===== config.mk =====
export PLATFORM = ihp-sg13g2
export DESIGN_NAME = alu_operand_sequencer
export DESIGN_NICKNAME = d
export VERILOG_FILES = /design/src/rtl/alu_operand_sequencer_pkg.sv /design/src/rtl/alu_operand_sequencer_reg_file.sv /design/src/rtl/alu_operand_sequencer.sv
export SDC_FILE = /design/constraint.sdc
export NUM_CORES = 1
export LEC_CHECK = 0
export BUFFER_PORTS_ARGS = -buffer_cell sg13g2_buf_2
export CORE_UTILIZATION = 55
export CTS_CLUSTER_SIZE = 7
export DETAILED_ROUTE_END_ITERATION = 10
export PLACE_DENSITY = 0.82
export SLEW_MARGIN = 20
export SYNTH_ARGS = -nofsm -noshare
export SYNTH_HDL_FRONTEND = slang
export SYNTH_HIERARCHICAL = 1
export SYNTH_SLANG_ARGS = --single-unit
export TNS_END_PERCENT = 30

===== constraint.sdc =====
create_clock -name clk -period 2 [get_ports clk]
set_clock_uncertainty 0.1 [all_clocks]
set_input_delay 0.4 -clock clk [delete_from_list [all_inputs] [get_ports clk]]
set_output_delay 0.4 -clock clk [all_outputs]
set_load 0.01 [all_outputs]

===== src/rtl/alu_operand_sequencer_pkg.sv =====
// Shared types for the ALU operand sequencer: opcode and sequencer state enums,
// plus default datapath dimensions.
package alu_seq_pkg;

    localparam int DATA_W_DEF = 16;
    localparam int NREGS_DEF  = 8;

    typedef enum logic [1:0] {
        ALU_ADD = 2'b00,
        ALU_SUB = 2'b01,
        ALU_AND = 2'b10,
        ALU_NOT = 2'b11
    } alu_op_e;

    typedef enum logic [2:0] {
        IDLE,
        LOAD_A,
        LOAD_B,
        EXEC,
        WRITE
    } seq_state_e;

endpackage


===== src/rtl/alu_operand_sequencer_reg_file.sv =====
// NREGS x DATA_W register file: one combinational read port, one synchronous
// write port, asynchronous clear. Same-edge read returns the pre-write value.
module reg_file #(
    parameter int DATA_W = 16,
    parameter int NREGS  = 8,
    localparam int AW    = $clog2(NREGS)
) (
    input  logic              clk,
    input  logic              rst_n,
    input  logic              we,
    input  logic [AW-1:0]     waddr,
    input  logic [DATA_W-1:0] wdata,
    input  logic [AW-1:0]     raddr,
    output logic [DATA_W-1:0] rdata
);

    logic [NREGS-1:0][DATA_W-1:0] regs_q, regs_d;

    always_comb begin
        regs_d = regs_q;
        if (we) regs_d[waddr] = wdata;
    end

    always_ff @(posedge clk or negedge rst_n) begin
        if (!rst_n) regs_q <= '0;
        else        regs_q <= regs_d;
    end

    assign rdata = regs_q[raddr];

endmodule


===== src/rtl/alu_operand_sequencer.sv =====
// Operand-fetch / writeback controller around an external 16-bit ALU.
// Optional macro ALU_SKIP_B_EN: NOT skips the LOAD_B fetch (3-cycle latency).
module alu_operand_sequencer
    import alu_seq_pkg::*;
#(
    parameter int DATA_W = DATA_W_DEF,
    parameter int NREGS  = NREGS_DEF,
    localparam int AW    = $clog2(NREGS)
) (
    input  logic              clk,
    input  logic              rst_n,
    input  logic              start,
    input  logic [AW-1:0]     rd_a_num,
    input  logic [AW-1:0]     rd_b_num,
    input  logic [AW-1:0]     wr_num,
    input  logic [1:0]        op,
    input  logic              ext_we,
    input  logic [AW-1:0]     ext_wnum,
    input  logic [DATA_W-1:0] ext_wdata,
    output logic              ext_wr_ok,
    output logic [DATA_W-1:0] val_A,
    output logic [DATA_W-1:0] val_B,
    output logic [1:0]        ALU_op,
    input  logic [DATA_W-1:0] ALU_out,
    input  logic              Z,
    output logic [DATA_W-1:0] C,
    output logic              Z_flag,
    output logic              busy,
    output logic              done
);

    seq_state_e        state_q, state_d;
    logic [AW-1:0]     a_num_q, a_num_d;
    logic [AW-1:0]     b_num_q, b_num_d;
    logic [AW-1:0]     wr_num_q, wr_num_d;
    logic [1:0]        op_q, op_d;
    logic [DATA_W-1:0] a_q, a_d;
    logic [DATA_W-1:0] b_q, b_d;
    logic [DATA_W-1:0] c_q, c_d;
    logic              z_q, z_d;

    logic              rf_we;
    logic [AW-1:0]     rf_waddr;
    logic [DATA_W-1:0] rf_wdata;
    logic [AW-1:0]     rf_raddr;
    logic [DATA_W-1:0] rf_rdata;

    always_comb begin
        state_d  = state_q;
        a_num_d  = a_num_q;
        b_num_d  = b_num_q;
        wr_num_d = wr_num_q;
        op_d     = op_q;
        a_d      = a_q;
        b_d      = b_q;
        c_d      = c_q;
        z_d      = z_q;
        case (state_q)
            IDLE: begin
                if (start) begin
                    a_num_d  = rd_a_num;
                    b_num_d  = rd_b_num;
                    wr_num_d = wr_num;
                    op_d     = op;
                    state_d  = LOAD_A;
                end
            end
            LOAD_A: begin
                a_d = rf_rdata;
`ifdef ALU_SKIP_B_EN
                // NOT ignores B, so its fetch cycle is skipped and B is left as-is.
                state_d = (op_q == 2'(ALU_NOT)) ? EXEC : LOAD_B;
`else
                state_d = LOAD_B;
`endif
            end
            LOAD_B: begin
                b_d     = rf_rdata;
                state_d = EXEC;
            end
            EXEC: begin
                c_d     = ALU_out;
                z_d     = Z;
                state_d = WRITE;
            end
            WRITE:   state_d = IDLE;
            default: state_d = IDLE;
        endcase
    end

    always_ff @(posedge clk or negedge rst_n) begin
        if (!rst_n) begin
            state_q  <= IDLE;
            a_num_q  <= '0;
            b_num_q  <= '0;
            wr_num_q <= '0;
            op_q     <= '0;
            a_q      <= '0;
            b_q      <= '0;
            c_q      <= '0;
            z_q      <= 1'b0;
        end else begin
            state_q  <= state_d;
            a_num_q  <= a_num_d;
            b_num_q  <= b_num_d;
            wr_num_q <= wr_num_d;
            op_q     <= op_d;
            a_q      <= a_d;
            b_q      <= b_d;
            c_q      <= c_d;
            z_q      <= z_d;
        end
    end

    // Writeback owns the single write port in WRITE; host writes are dropped then.
    always_comb begin
        rf_we    = ext_we;
        rf_waddr = ext_wnum;
        rf_wdata = ext_wdata;
        if (state_q == WRITE) begin
            rf_we    = 1'b1;
            rf_waddr = wr_num_q;
            rf_wdata = c_q;
        end
    end

    assign rf_raddr = (state_q == LOAD_B) ? b_num_q : a_num_q;

    reg_file #(
        .DATA_W (DATA_W),
        .NREGS  (NREGS)
    ) u_rf (
        .clk   (clk),
        .rst_n (rst_n),
        .we    (rf_we),
        .waddr (rf_waddr),
        .wdata (rf_wdata),
        .raddr (rf_raddr),
        .rdata (rf_rdata)
    );

    assign val_A     = a_q;
    assign val_B     = b_q;
    assign ALU_op    = op_q;
    assign C         = c_q;
    assign Z_flag    = z_q;
    assign busy      = (state_q != IDLE);
    assign done      = (state_q == WRITE);
    assign ext_wr_ok = (state_q != WRITE);

endmodule


==> qor.txt, run 1 <==
=================================================================================
Final TNS setup ....................................................         0 ns
Routability congestion estimate ....................................        0.537
Number of cell rows ................................................           44
CP peak stage delay ................................................      0.27 ns
Routed wire length per instance ....................................      37.5 µm
Maximum buffer depth of the clock tree .............................            3
Final standard cell utilization of the core ........................        64.7%
Static leakage .....................................................       777 nW
Synth top area cells ............................................... sg13g2_dfrbpq_1 (59%), sg13g2_mux2_1 (24%), sg13g2_mux4_1 (7.7%), sg13g2_mux2_2 (2.8%), sg13g2_buf_8 (2.5%)
Crit Path Class .................................................... flop to flop
Required time of the critical path .................................      2.15 ns
Die Height .........................................................       204 µm
Area of the multi-input gates ......................................  0.00562 mm²
Via Count ..........................................................         4897
Routed wl Metal4 ...................................................       339 µm
Global routing usage summed across all routing layers ..............        8.66%
Die Span X .........................................................       204 µm
I/O Buffers ........................................................          104
Number of max-fanout violations in the final report ................            1
Total routed wirelength ............................................      26.7 mm
Sink Count .........................................................          191
Warnings from Yosys ................................................            4
Cell count after synthesis .........................................          529
RSZ-0062 raised after global routing ...............................           no
Dpl cells ..........................................................          661
Cells traversed along the worst timing path ........................ nor2b_1, and2_1, mux2_1, buf_4, buf_4, mux4_1, mux2_1, mux2_1
Postcts setup bufs .................................................            0
Share of layout cells above drive strength 1 .......................        29.4%
Vias in the first global route .....................................         5538
DP Area ............................................................   0.0166 mm²
Initial DRC Count ..................................................          217
Ys flop type ....................................................... sg13g2_dfrbpq_1
Critical Path Fanout Max ...........................................            8
Crit-path slowest cell ............................................. sg13g2_mux2_1
Flip-flop and latch area ...........................................  0.00936 mm²
Clock buffer count from CTS ........................................           49
Nets ...............................................................          763
Post-Synthesis Cell Area ...........................................   0.0157 mm²
Metal2 Routed Length ...............................................      14.0 mm
Antenna violations before repair ...................................            0
Tapcells inserted ..................................................            0
Final Instance Count excl. Fillers .................................          711
Max layer used .....................................................       Metal4
Clock tree from TritonCTS ..........................................        built
Latest clock arrival within the worst-skew pair ....................      0.37 ns
Type of the worst min-delay path ................................... input pin to flop
Number of hold-slack violations in the final timing report .........            0
Area growth from synthesis to final layout .........................        15.2%
Clock transition at the registers of the reported paths ............      0.03 ns
Top cell type by total area after synthesis ........................ sg13g2_dfrbpq_1
Average cell area after synthesis ..................................     29.8 µm²
Number of fillers in the final layout ..............................         1217
Max Transition Viols Final .........................................            0
Seq/Total Area, Yosys ..............................................        59.4%
Worst slew margin relative to its limit ............................        79.0%
Total DRC errors in the routed layout ..............................            0
Failing checks ..................................................... fanout limit
Min Clock Period, post-route .......................................      1.83 ns
# diodes ...........................................................            0
Power density relative to cell area ................................   943 mW/mm²
Residual overflow from global routing ..............................            0
Die Area ...........................................................   0.0417 mm²
Worst Path Buf+Inv .................................................            2
Number of distinct library cells after synthesis ...................           25
Cell mode on critical path ......................................... sg13g2_mux2_1
Via/cell ratio .....................................................         6.89
Pin count of the biggest net entering global routing ...............           17
Half-perimeter wire length after placement .........................      19.6 mm
CP Data Arrival Time ...............................................      1.99 ns
Share of the clock period used by the worst path ...................        91.7%
Initial standard-cell utilization of the core ......................        56.2%
Post-synthesis sequential element count ............................          191
Clock root cell .................................................... sg13g2_buf_8
Final setup fails ..................................................            0
Post-place setup slack .............................................     0.178 ns
I/O pin count ......................................................          105
Residual antenna-violating net count after detailed routing ........            0
Run status ......................................................... complete, but fails checks
Cell area after layout .............................................   0.0181 mm²
Worst-case setup margin in the final layout ........................     0.167 ns
Top achievable clock speed .........................................      545 MHz
Area fraction of the dominant cell type after synthesis ............        59.4%
Number of levels in the clock H-tree ...............................            5
Detailed-routed wire length on Metal3 ..............................      12.3 mm
Max-Cap Viols ......................................................            0
Nature of the critical path startpoint .............................         flop
Worst Max-Slew Pin Slew ............................................     0.527 ns
Number of optimization iterations in the first detailed-route pass .            4
Post-synth net total ...............................................          580
Crit path max-delay family ......................................... multiplexers
First-pass GRT wire length .........................................      40.7 mm
Top-count cell post-synth .......................................... sg13g2_mux2_1
Worst-case vdd ir drop .............................................      8.99 mV
Area of the core ...................................................   0.0280 mm²
Leading cell types by count after synthesis ........................ sg13g2_mux2_1 (204), sg13g2_dfrbpq_1 (191), sg13g2_mux4_1 (32)
Worst setup EP type ................................................         flop
=================================================================================
[metrics by stage]
step                total power (W)  hold WS (ns)
CTS                          0.0172        0.0992
detailed placement           0.0136         0.209
global route                 0.0178        0.0889
global placement             0.0134         0.208
floorplan                    0.0123         0.198
finish                       0.0171         0.111
[path summary, 6_finish.rpt]
| check | startpoint | end | slack (ns) | cells after the start |
|---|---|---|---|---|
| worst max-delay path | state_q[1]$_DFFE_PN0P_ | val_A[8]$_DFFE_PN0P_ | 0.17 | 8 |
| worst min-delay path | start | state_q[0]$_DFFE_PN0P_ | 0.11 | 3 |
| worst max register to register | state_q[1]$_DFFE_PN0P_ | val_A[8]$_DFFE_PN0P_ | 0.17 | 8 |
| worst min register to register | val_B[9]$_DFFE_PN0P_ | val_B[9]$_DFFE_PN0P_ | 0.21 | 1 |
| max in group asynchronous | rst_n | u_rf/regs_q[9]$_DFFE_PN0P_ | 0.96 | 4 |
| min in group asynchronous | rst_n | u_rf/regs_q[27]$_DFFE_PN0P_ | 0.29 | 2 |
[cell families (layout without fill, tap and decap cells)]
kind of cell / Yosys count / in the layout / synth area share [%]
xor gates and xnor gates: 1 / 1 / 0.0922
buffers and inverters: 53 / 235 / 4.87
DFF: 191 / 191 / 59.4
muxes: 258 / 258 / 34.0
and+or+nand+nor: 26 / 26 / 1.56
[metal layers]
layer / up-vias / global-route usage, %
Metal1: 2477 / -
Metal2: 2369 / 21.2
Metal3: 51 / 14.1
Metal4: 0 / 0
Metal5: - / 0
[worst min-delay path: stages]
cell,delay (ns)
sg13g2_buf_2,0.06
sg13g2_nor2_1,0.05
sg13g2_nor3_1,0.03
[registers in the layout (all words and copies together), names as in the netlist]
name / cells
Z_flag: 1
val_B: 16
ALU_op: 2
a_num_q: 3
u_rf/regs_q: 128
val_A: 16
C: 16
state_q: 3
b_num_q: 3
wr_num_q: 3
[layout make-up]
type,count,area share [%]
inverter,3,0.120
sequential,191,51.6
clock buffer,49,8.29
clock inverter,1,0.0300
timing repair buffer,182,8.95
multi-input combinational,285,31.0
[cells in the final DEF (no fill, tap or decap), types with 2 or more instances in the layout]
| cell type | count |
|---|---|
| sg13g2_mux2_2 | 22 |
| sg13g2_nor2_1 | 7 |
| sg13g2_nor2_2 | 2 |
| sg13g2_nand2_2 | 2 |
| sg13g2_nand2_1 | 2 |
| sg13g2_buf_16 | 16 |
| sg13g2_nand2b_1 | 4 |
| sg13g2_nand2b_2 | 2 |
| sg13g2_mux2_1 | 204 |
| sg13g2_buf_2 | 121 |
| sg13g2_buf_4 | 7 |
| sg13g2_mux4_1 | 32 |
| sg13g2_buf_1 | 52 |
| sg13g2_inv_1 | 3 |
| sg13g2_dfrbpq_1 | 191 |
| sg13g2_buf_8 | 35 |
[report_power, final]
group	internal, W	switching [W]	total [W]
clock	0.00237	0.00115	0.00352
combinational	0.00320	0.00182	0.00502
sequential	0.00784	0.000728	0.00856
[repair_timing]
item / in CTS / in global routing
hold buffers: 0 / 0
endpoints found under the setup margin: 0 / 1
gates resized for setup: 0 / 2
Note: power is estimated with default switching activity, not from simulation.
==> inputs of run 2 (changes only) <==
REMOVE_ABC_BUFFERS = 1   (was not set)
==> run 2 against run 1 <==
The flow still finishes with violations (fanout limit). Non-clock buffer count up 2. Wire length up 2.1%. Count of clock-buffer cells in the layout unchanged. Worst hold slack better by 0.010 ns. Power down 0.22%. Cell area about the same. Register-to-register slack worse by 0.03 ns.
==> qor.txt, run 2 (same netlist as run 1, synthesis figures left out) <==
==================================================================================
Routability congestion estimate .....................................        0.562
Share of the clock period used by the worst path ....................        93.0%
RSZ-0062 raised after global routing ................................           no
Cells traversed along the worst timing path ......................... nor2_2, nand2_1, mux2_1, nand2b_2, nor2_1, buf_1, mux2_1
Top library cells by usage in the layout, fill and taps aside ....... sg13g2_mux2_1 (204), sg13g2_dfrbpq_1 (191), sg13g2_buf_2 (112)
Global routing usage summed across all routing layers ...............        8.87%
Register-to-Register Setup Slack ....................................      0.14 ns
Worst Max-Slew Pin Slew .............................................     0.321 ns
Number of buffers inserted by hold repair at cts ....................            0
Worst slew margin relative to its limit .............................        87.2%
Clock tree from TritonCTS ...........................................        built
Total routed wirelength .............................................      27.2 mm
Residual antenna-violating net count after detailed routing .........            0
Crit Path Class ..................................................... flop to flop
Number of optimization iterations in the first detailed-route pass ..            4
Final standard cell utilization of the core .........................        64.7%
Share of layout cells above drive strength 1 ........................        27.3%
Most common cell after layout, fill and taps aside .................. sg13g2_mux2_1
Worst Hold Depth ....................................................            2
Endpoint with the worst hold slack .................................. b_num_q[2]$_DFFE_PN0P_
Nets ................................................................          765
Maximum buffer depth of the clock tree ..............................            3
Postcts setup bufs ..................................................            0
Layer carrying the most global-route usage ..........................       Metal2
Required time of the critical path ..................................      2.15 ns
Worst reg2reg path startpoint ....................................... state_q[0]$_DFFE_PN0P_
Power, Total ........................................................     0.0171 W
Vias in the first global route ......................................         5489
CP peak stage delay .................................................      0.31 ns
Number of max-fanout violations in the final report .................            1
Antenna violations before repair ....................................            0
Number of levels in the clock H-tree ................................            5
I/O Buffers .........................................................          104
Min Clock Period, post-route ........................................      1.86 ns
Capturing point of the worst reg2reg path ........................... u_rf/regs_q[108]$_DFFE_PN0P_
Clock root cell ..................................................... sg13g2_buf_8
Gates resized, CTS repair ...........................................            0
Routed wire length per instance .....................................      38.2 µm
Failing checks ...................................................... fanout limit
Number of fillers in the final layout ...............................         1200
Nature of the critical path startpoint ..............................         flop
Metal2 routing resource usage after global routing ..................        22.1%
Power density relative to cell area .................................   942 mW/mm²
Sink Count ..........................................................          191
Max-Cap Viols .......................................................            0
Metal3 usage ........................................................        14.1%
Area growth from synthesis to final layout ..........................        15.1%
Area of the core ....................................................   0.0280 mm²
First-pass GRT wire length ..........................................      41.5 mm
Worst-case setup margin in the final layout .........................     0.140 ns
Total DRC errors in the routed layout ...............................            0
Pin count of the biggest net entering global routing ................           17
Cell mode on critical path .......................................... sg13g2_mux2_1
Number of cell rows .................................................           44
Number of hold-slack violations in the final timing report ..........            0
Cell area after layout ..............................................   0.0181 mm²
Flip-flop and latch area ............................................  0.00936 mm²
Clock transition at the registers of the reported paths .............      0.03 ns
Clock buffer count from CTS .........................................           49
Grt Metal4 use ......................................................       0.139%
Via/cell ratio ......................................................         6.81
Register with the most flip-flops ...................................  u_rf/regs_q
Crit-path slowest cell .............................................. sg13g2_buf_1
Half-perimeter wire length after placement ..........................      20.2 mm
Die Height ..........................................................       204 µm
Latest clock arrival within the worst-skew pair .....................      0.37 ns
Tapcells inserted ...................................................            0
Worst setup EP type .................................................         flop
CP Data Arrival Time ................................................      2.01 ns
# diodes ............................................................            0
Via Count ...........................................................         4855
Worst-case vdd ir drop ..............................................      6.83 mV
Max Transition Viols Final ..........................................            0
Initial DRC Count ...................................................          221
DP Area .............................................................   0.0166 mm²
Die Area ............................................................   0.0417 mm²
Run status .......................................................... complete, but fails checks
Hold Startpoint .....................................................  rd_b_num[2]
Type of the worst min-delay path .................................... input pin to flop
Final TNS setup .....................................................         0 ns
I/O pin count .......................................................          105
Static leakage ......................................................       779 nW
Final setup fails ...................................................            0
Critical Path Fanout Max ............................................            7
Cell depth of the worst flop-to-flop path ...........................            7
Initial standard-cell utilization of the core .......................        56.2%
Flip-flop count of the largest register, all copies and words added .          128
Top achievable clock speed ..........................................      538 MHz
Area of the multi-input gates .......................................  0.00562 mm²
Residual overflow from global routing ...............................            0
Die Span X ..........................................................       204 µm
Post-place setup slack ..............................................     0.148 ns
==================================================================================
[run 2: area by class of cell]
class	instances	area share (%)
multi-input combinational	285	31.0
clock inverter	1	0.0300
timing repair buffer	184	8.91
sequential	191	51.6
inverter	3	0.120
clock buffer	49	8.30
[run 2: metrics by stage]
step,instances,hold WS [ns]
5_1_grt,713,0.0846
2_1_floorplan,479,0.199
6_report,713,0.121
3_5_place_dp,663,0.209
4_1_cts,713,0.0885
3_3_place_gp,663,0.208
[run 2: worst max-delay path by stage]
stage	cells past startpoint	start	slack [ns]	to
global route	7	state_q[0]$_DFFE_PN0P_	0.03	u_rf/regs_q[97]$_DFFE_PN0P_
detailed placement	7	state_q[0]$_DFFE_PN0P_	0.15	u_rf/regs_q[34]$_DFFE_PN0P_
finish	7	state_q[0]$_DFFE_PN0P_	0.14	u_rf/regs_q[108]$_DFFE_PN0P_
CTS	7	state_q[0]$_DFFE_PN0P_	0.14	u_rf/regs_q[97]$_DFFE_PN0P_
global placement	7	state_q[0]$_DFFE_PN0P_	0.16	u_rf/regs_q[34]$_DFFE_PN0P_
floorplan	6	state_q[1]$_DFFE_PN0P_	-0.70	val_A[10]$_DFFE_PN0P_
[run 2: per-layer routing]
layer   routed length [µm]  part of all wire, %
Metal2               14400                   53
Metal3               12000                   44
Metal4                 823                  3.0
Metal5                   5                0.018
[run 2: critical path: cells and delay by family (launching register included)]
kind	cells	cell delay, ns
buffers and inverters	1	0.31
DFF	1	0.23
muxes	2	0.49
and+or+nand+nor	4	0.61
[run 2: power by group]
| part | internal [W] | total [W] | switching (W) |
|---|---|---|---|
| clock network | 0.00237 | 0.00351 | 0.00114 |
| logic | 0.00317 | 0.00499 | 0.00182 |
| registers | 0.00784 | 0.00857 | 0.000733 |
==> inputs of run 3 (changes only) <==
CTS_BUF_LIST = sg13g2_buf_16   (was not set)
==> run 3 against run 2 <==
The flow still finishes with violations (fanout limit). Combinational power barely moved. Sequential power barely moved. Clock power is 40% higher. Utilization increased by 2.6 points. Register-to-register slack barely moved. Power increased by 8.4%. Via count up 0.82%. Worst hold slack gained 0.084 ns. Flip-flop and latch count unchanged. Largest power group unchanged. Highest routed layer is now Metal4.
==> qor.txt, run 3 (same netlist as run 1, synthesis figures left out) <==
==================================================================================
Tapcells inserted ...................................................            0
Initial DRC Count ...................................................          259
Area of the multi-input gates .......................................  0.00562 mm²
Hold slack final ....................................................     0.205 ns
Top achievable clock speed ..........................................      541 MHz
Worst Path Buf+Inv ..................................................            1
CP Data Arrival Time ................................................      1.91 ns
Routed wl Metal4 ....................................................       312 µm
Metal2 Routed Length ................................................      15.2 mm
RSZ-0062 raised after global routing ................................           no
Area of the core ....................................................   0.0280 mm²
Switch Pwr ..........................................................    0.00394 W
Min Clock Period, post-route ........................................      1.85 ns
Share of total power in the clock network ...........................        26.5%
Top library cells by usage in the layout, fill and taps aside ....... sg13g2_mux2_1 (204), sg13g2_dfrbpq_1 (191), sg13g2_buf_2 (112)
Detailed-routed wire length on Metal3 ...............................      12.3 mm
Die Height ..........................................................       204 µm
Global routing usage summed across all routing layers ...............        9.04%
Clock transition at the registers of the reported paths .............      0.02 ns
Postcts setup bufs ..................................................            0
Cell internal pwr ...................................................     0.0146 W
Max-Cap Viols .......................................................            0
Worst reg2reg path startpoint ....................................... state_q[0]$_DFFE_PN0P_
Number of max-fanout violations in the final report .................            1
Failing checks ...................................................... fanout limit
Capturing point of the worst reg2reg path ........................... u_rf/regs_q[71]$_DFFE_PN0P_
Total DRC errors in the routed layout ...............................            0
Number of fillers in the final layout ...............................         1125
Cell mode on critical path .......................................... sg13g2_mux2_1
Worst setup EP type .................................................         flop
Nets ................................................................          765
CP peak stage delay .................................................      0.31 ns
Flip-flop count of the largest register, all copies and words added .          128
Number of hold-slack violations in the final timing report ..........            0
Half-perimeter wire length after placement ..........................      20.2 mm
Gates resized, CTS repair ...........................................            0
Flip-flop and latch area ............................................  0.00936 mm²
Share of layout cells above drive strength 1 ........................        27.3%
Number of cell rows .................................................           44
Initial standard-cell utilization of the core .......................        56.2%
Capturing instance or port of the critical path ..................... u_rf/regs_q[71]$_DFFE_PN0P_
Register-to-Register Setup Slack ....................................      0.15 ns
Final setup fails ...................................................            0
Critical Path Fanout Max ............................................            7
Die Area ............................................................   0.0417 mm²
Via/cell ratio ......................................................         6.87
Maximum buffer depth of the clock tree ..............................            3
First-pass GRT wire length ..........................................      42.2 mm
Cell depth of the worst flop-to-flop path ...........................            7
Die Span X ..........................................................       204 µm
Latest clock arrival within the worst-skew pair .....................      0.29 ns
Nature of the critical path startpoint ..............................         flop
Routed wire length per instance .....................................      39.0 µm
Required time of the critical path ..................................      2.07 ns
Static leakage ......................................................       761 nW
Max layer used ......................................................       Metal4
Via Count ...........................................................         4895
Crit Path Class ..................................................... flop to flop
Crit-path slowest cell .............................................. sg13g2_buf_1
First element of the critical path .................................. state_q[0]$_DFFE_PN0P_
Register with the most flip-flops ...................................  u_rf/regs_q
Number of levels in the clock H-tree ................................            5
Antenna violations before repair ....................................            0
I/O pin count .......................................................          105
Type of the worst min-delay path .................................... input pin to flop
Crit path max-delay family .......................................... simple AND/OR/NAND/NOR gates
Worst-case vdd ir drop ..............................................      8.83 mV
Sink Count ..........................................................          191
# diodes ............................................................            0
Residual overflow from global routing ...............................            0
Most common cell after layout, fill and taps aside .................. sg13g2_mux2_1
Worst slew margin relative to its limit .............................        86.8%
Combinational Power Share ...........................................        27.1%
Share of the clock period used by the worst path ....................        92.4%
Number of optimization iterations in the first detailed-route pass ..            4
Power density relative to cell area .................................   982 mW/mm²
Vias in the first global route ......................................         5516
Clock buffer count from CTS .........................................           49
Total routed wirelength .............................................      27.8 mm
Number of buffers inserted by hold repair at cts ....................            0
Clock root cell ..................................................... sg13g2_buf_16
Number of stages on the worst setup path ............................            7
Final TNS setup .....................................................         0 ns
Worst Max-Slew Pin Slew .............................................     0.331 ns
Residual antenna-violating net count after detailed routing .........            0
Switching power as a share of total power ...........................        21.3%
Part of the power in registers ......................................        46.4%
Run status .......................................................... complete, but fails checks
Area growth from synthesis to final layout ..........................        19.7%
Cells traversed along the worst timing path ......................... nor2_2, nand2_1, mux2_1, nand2b_2, nor2_1, buf_1, mux2_1
Routability congestion estimate .....................................        0.562
Pin count of the biggest net entering global routing ................           17
I/O Buffers .........................................................          104
Clock tree from TritonCTS ...........................................        built
Max Transition Viols Final ..........................................            0
==================================================================================
==> run 3: changes by cell type in the layout (fill, tap and decap cells not counted) <==
cell,delta
sg13g2_buf_16,+33
sg13g2_buf_8,-33
==> run 3: power by group through the flow <==
stage          Sequential (W)  Clock, W  Combinational, W
4_1_cts               0.00860   0.00493           0.00506
2_1_floorplan         0.00843         0           0.00379
3_3_place_gp          0.00852         0           0.00487
5_1_grt               0.00873   0.00509           0.00538
3_5_place_dp          0.00862         0           0.00501
6_report              0.00859   0.00490           0.00501
==> run 3: cell type report <==
type	count	share of cell area (%)
flip-flops and latches	191	49.7
multi-input cells	285	29.8
clock buffers	49	11.8
repair buffers	184	8.57
inverters	3	0.116
clock inverters	1	0.0289
==> run 3: how the worst min path moves through the flow <==
stage                             endpoint  slack (ns)                         from  depth (start not counted)
6_report            b_num_q[2]$_DFFE_PN0P_        0.21                  rd_b_num[2]                          2
4_1_cts                   C[2]$_DFFE_PN0P_        0.18                   ALU_out[2]                          2
3_5_place_dp          val_A[5]$_DFFE_PN0P_        0.21         val_A[5]$_DFFE_PN0P_                          1
5_1_grt                   C[9]$_DFFE_PN0P_        0.18                   ALU_out[9]                          2
3_3_place_gp         ALU_op[1]$_DFFE_PN0P_        0.21        ALU_op[1]$_DFFE_PN0P_                          1
2_1_floorplan  u_rf/regs_q[64]$_DFFE_PN0P_        0.20  u_rf/regs_q[64]$_DFFE_PN0P_                          1
==> run 3: layer usage <==
metal   GRT usage, %  vias to the layer above
Metal1             -                     2480
Metal2          22.8                     2360
Metal3          14.2                       55
Metal4         0.128                        0
Metal5             0                        -
==> run 3: metrics by stage <==
step / area [µm²] / instances / util, % / worst slack (ns) / total power (W)
floorplan: 15000 / 479 / - / -0.702 / 0.0122
global placement: 16600 / 663 / 59.3 / 0.162 / 0.0134
detailed placement: 16600 / 663 / 59.3 / 0.148 / 0.0136
CTS: 18800 / 713 / 67.2 / 0.124 / 0.0186
global route: 18800 / 713 / 67.2 / 0.0285 / 0.0192
finish: 18800 / 713 / 67.2 / 0.151 / 0.0185
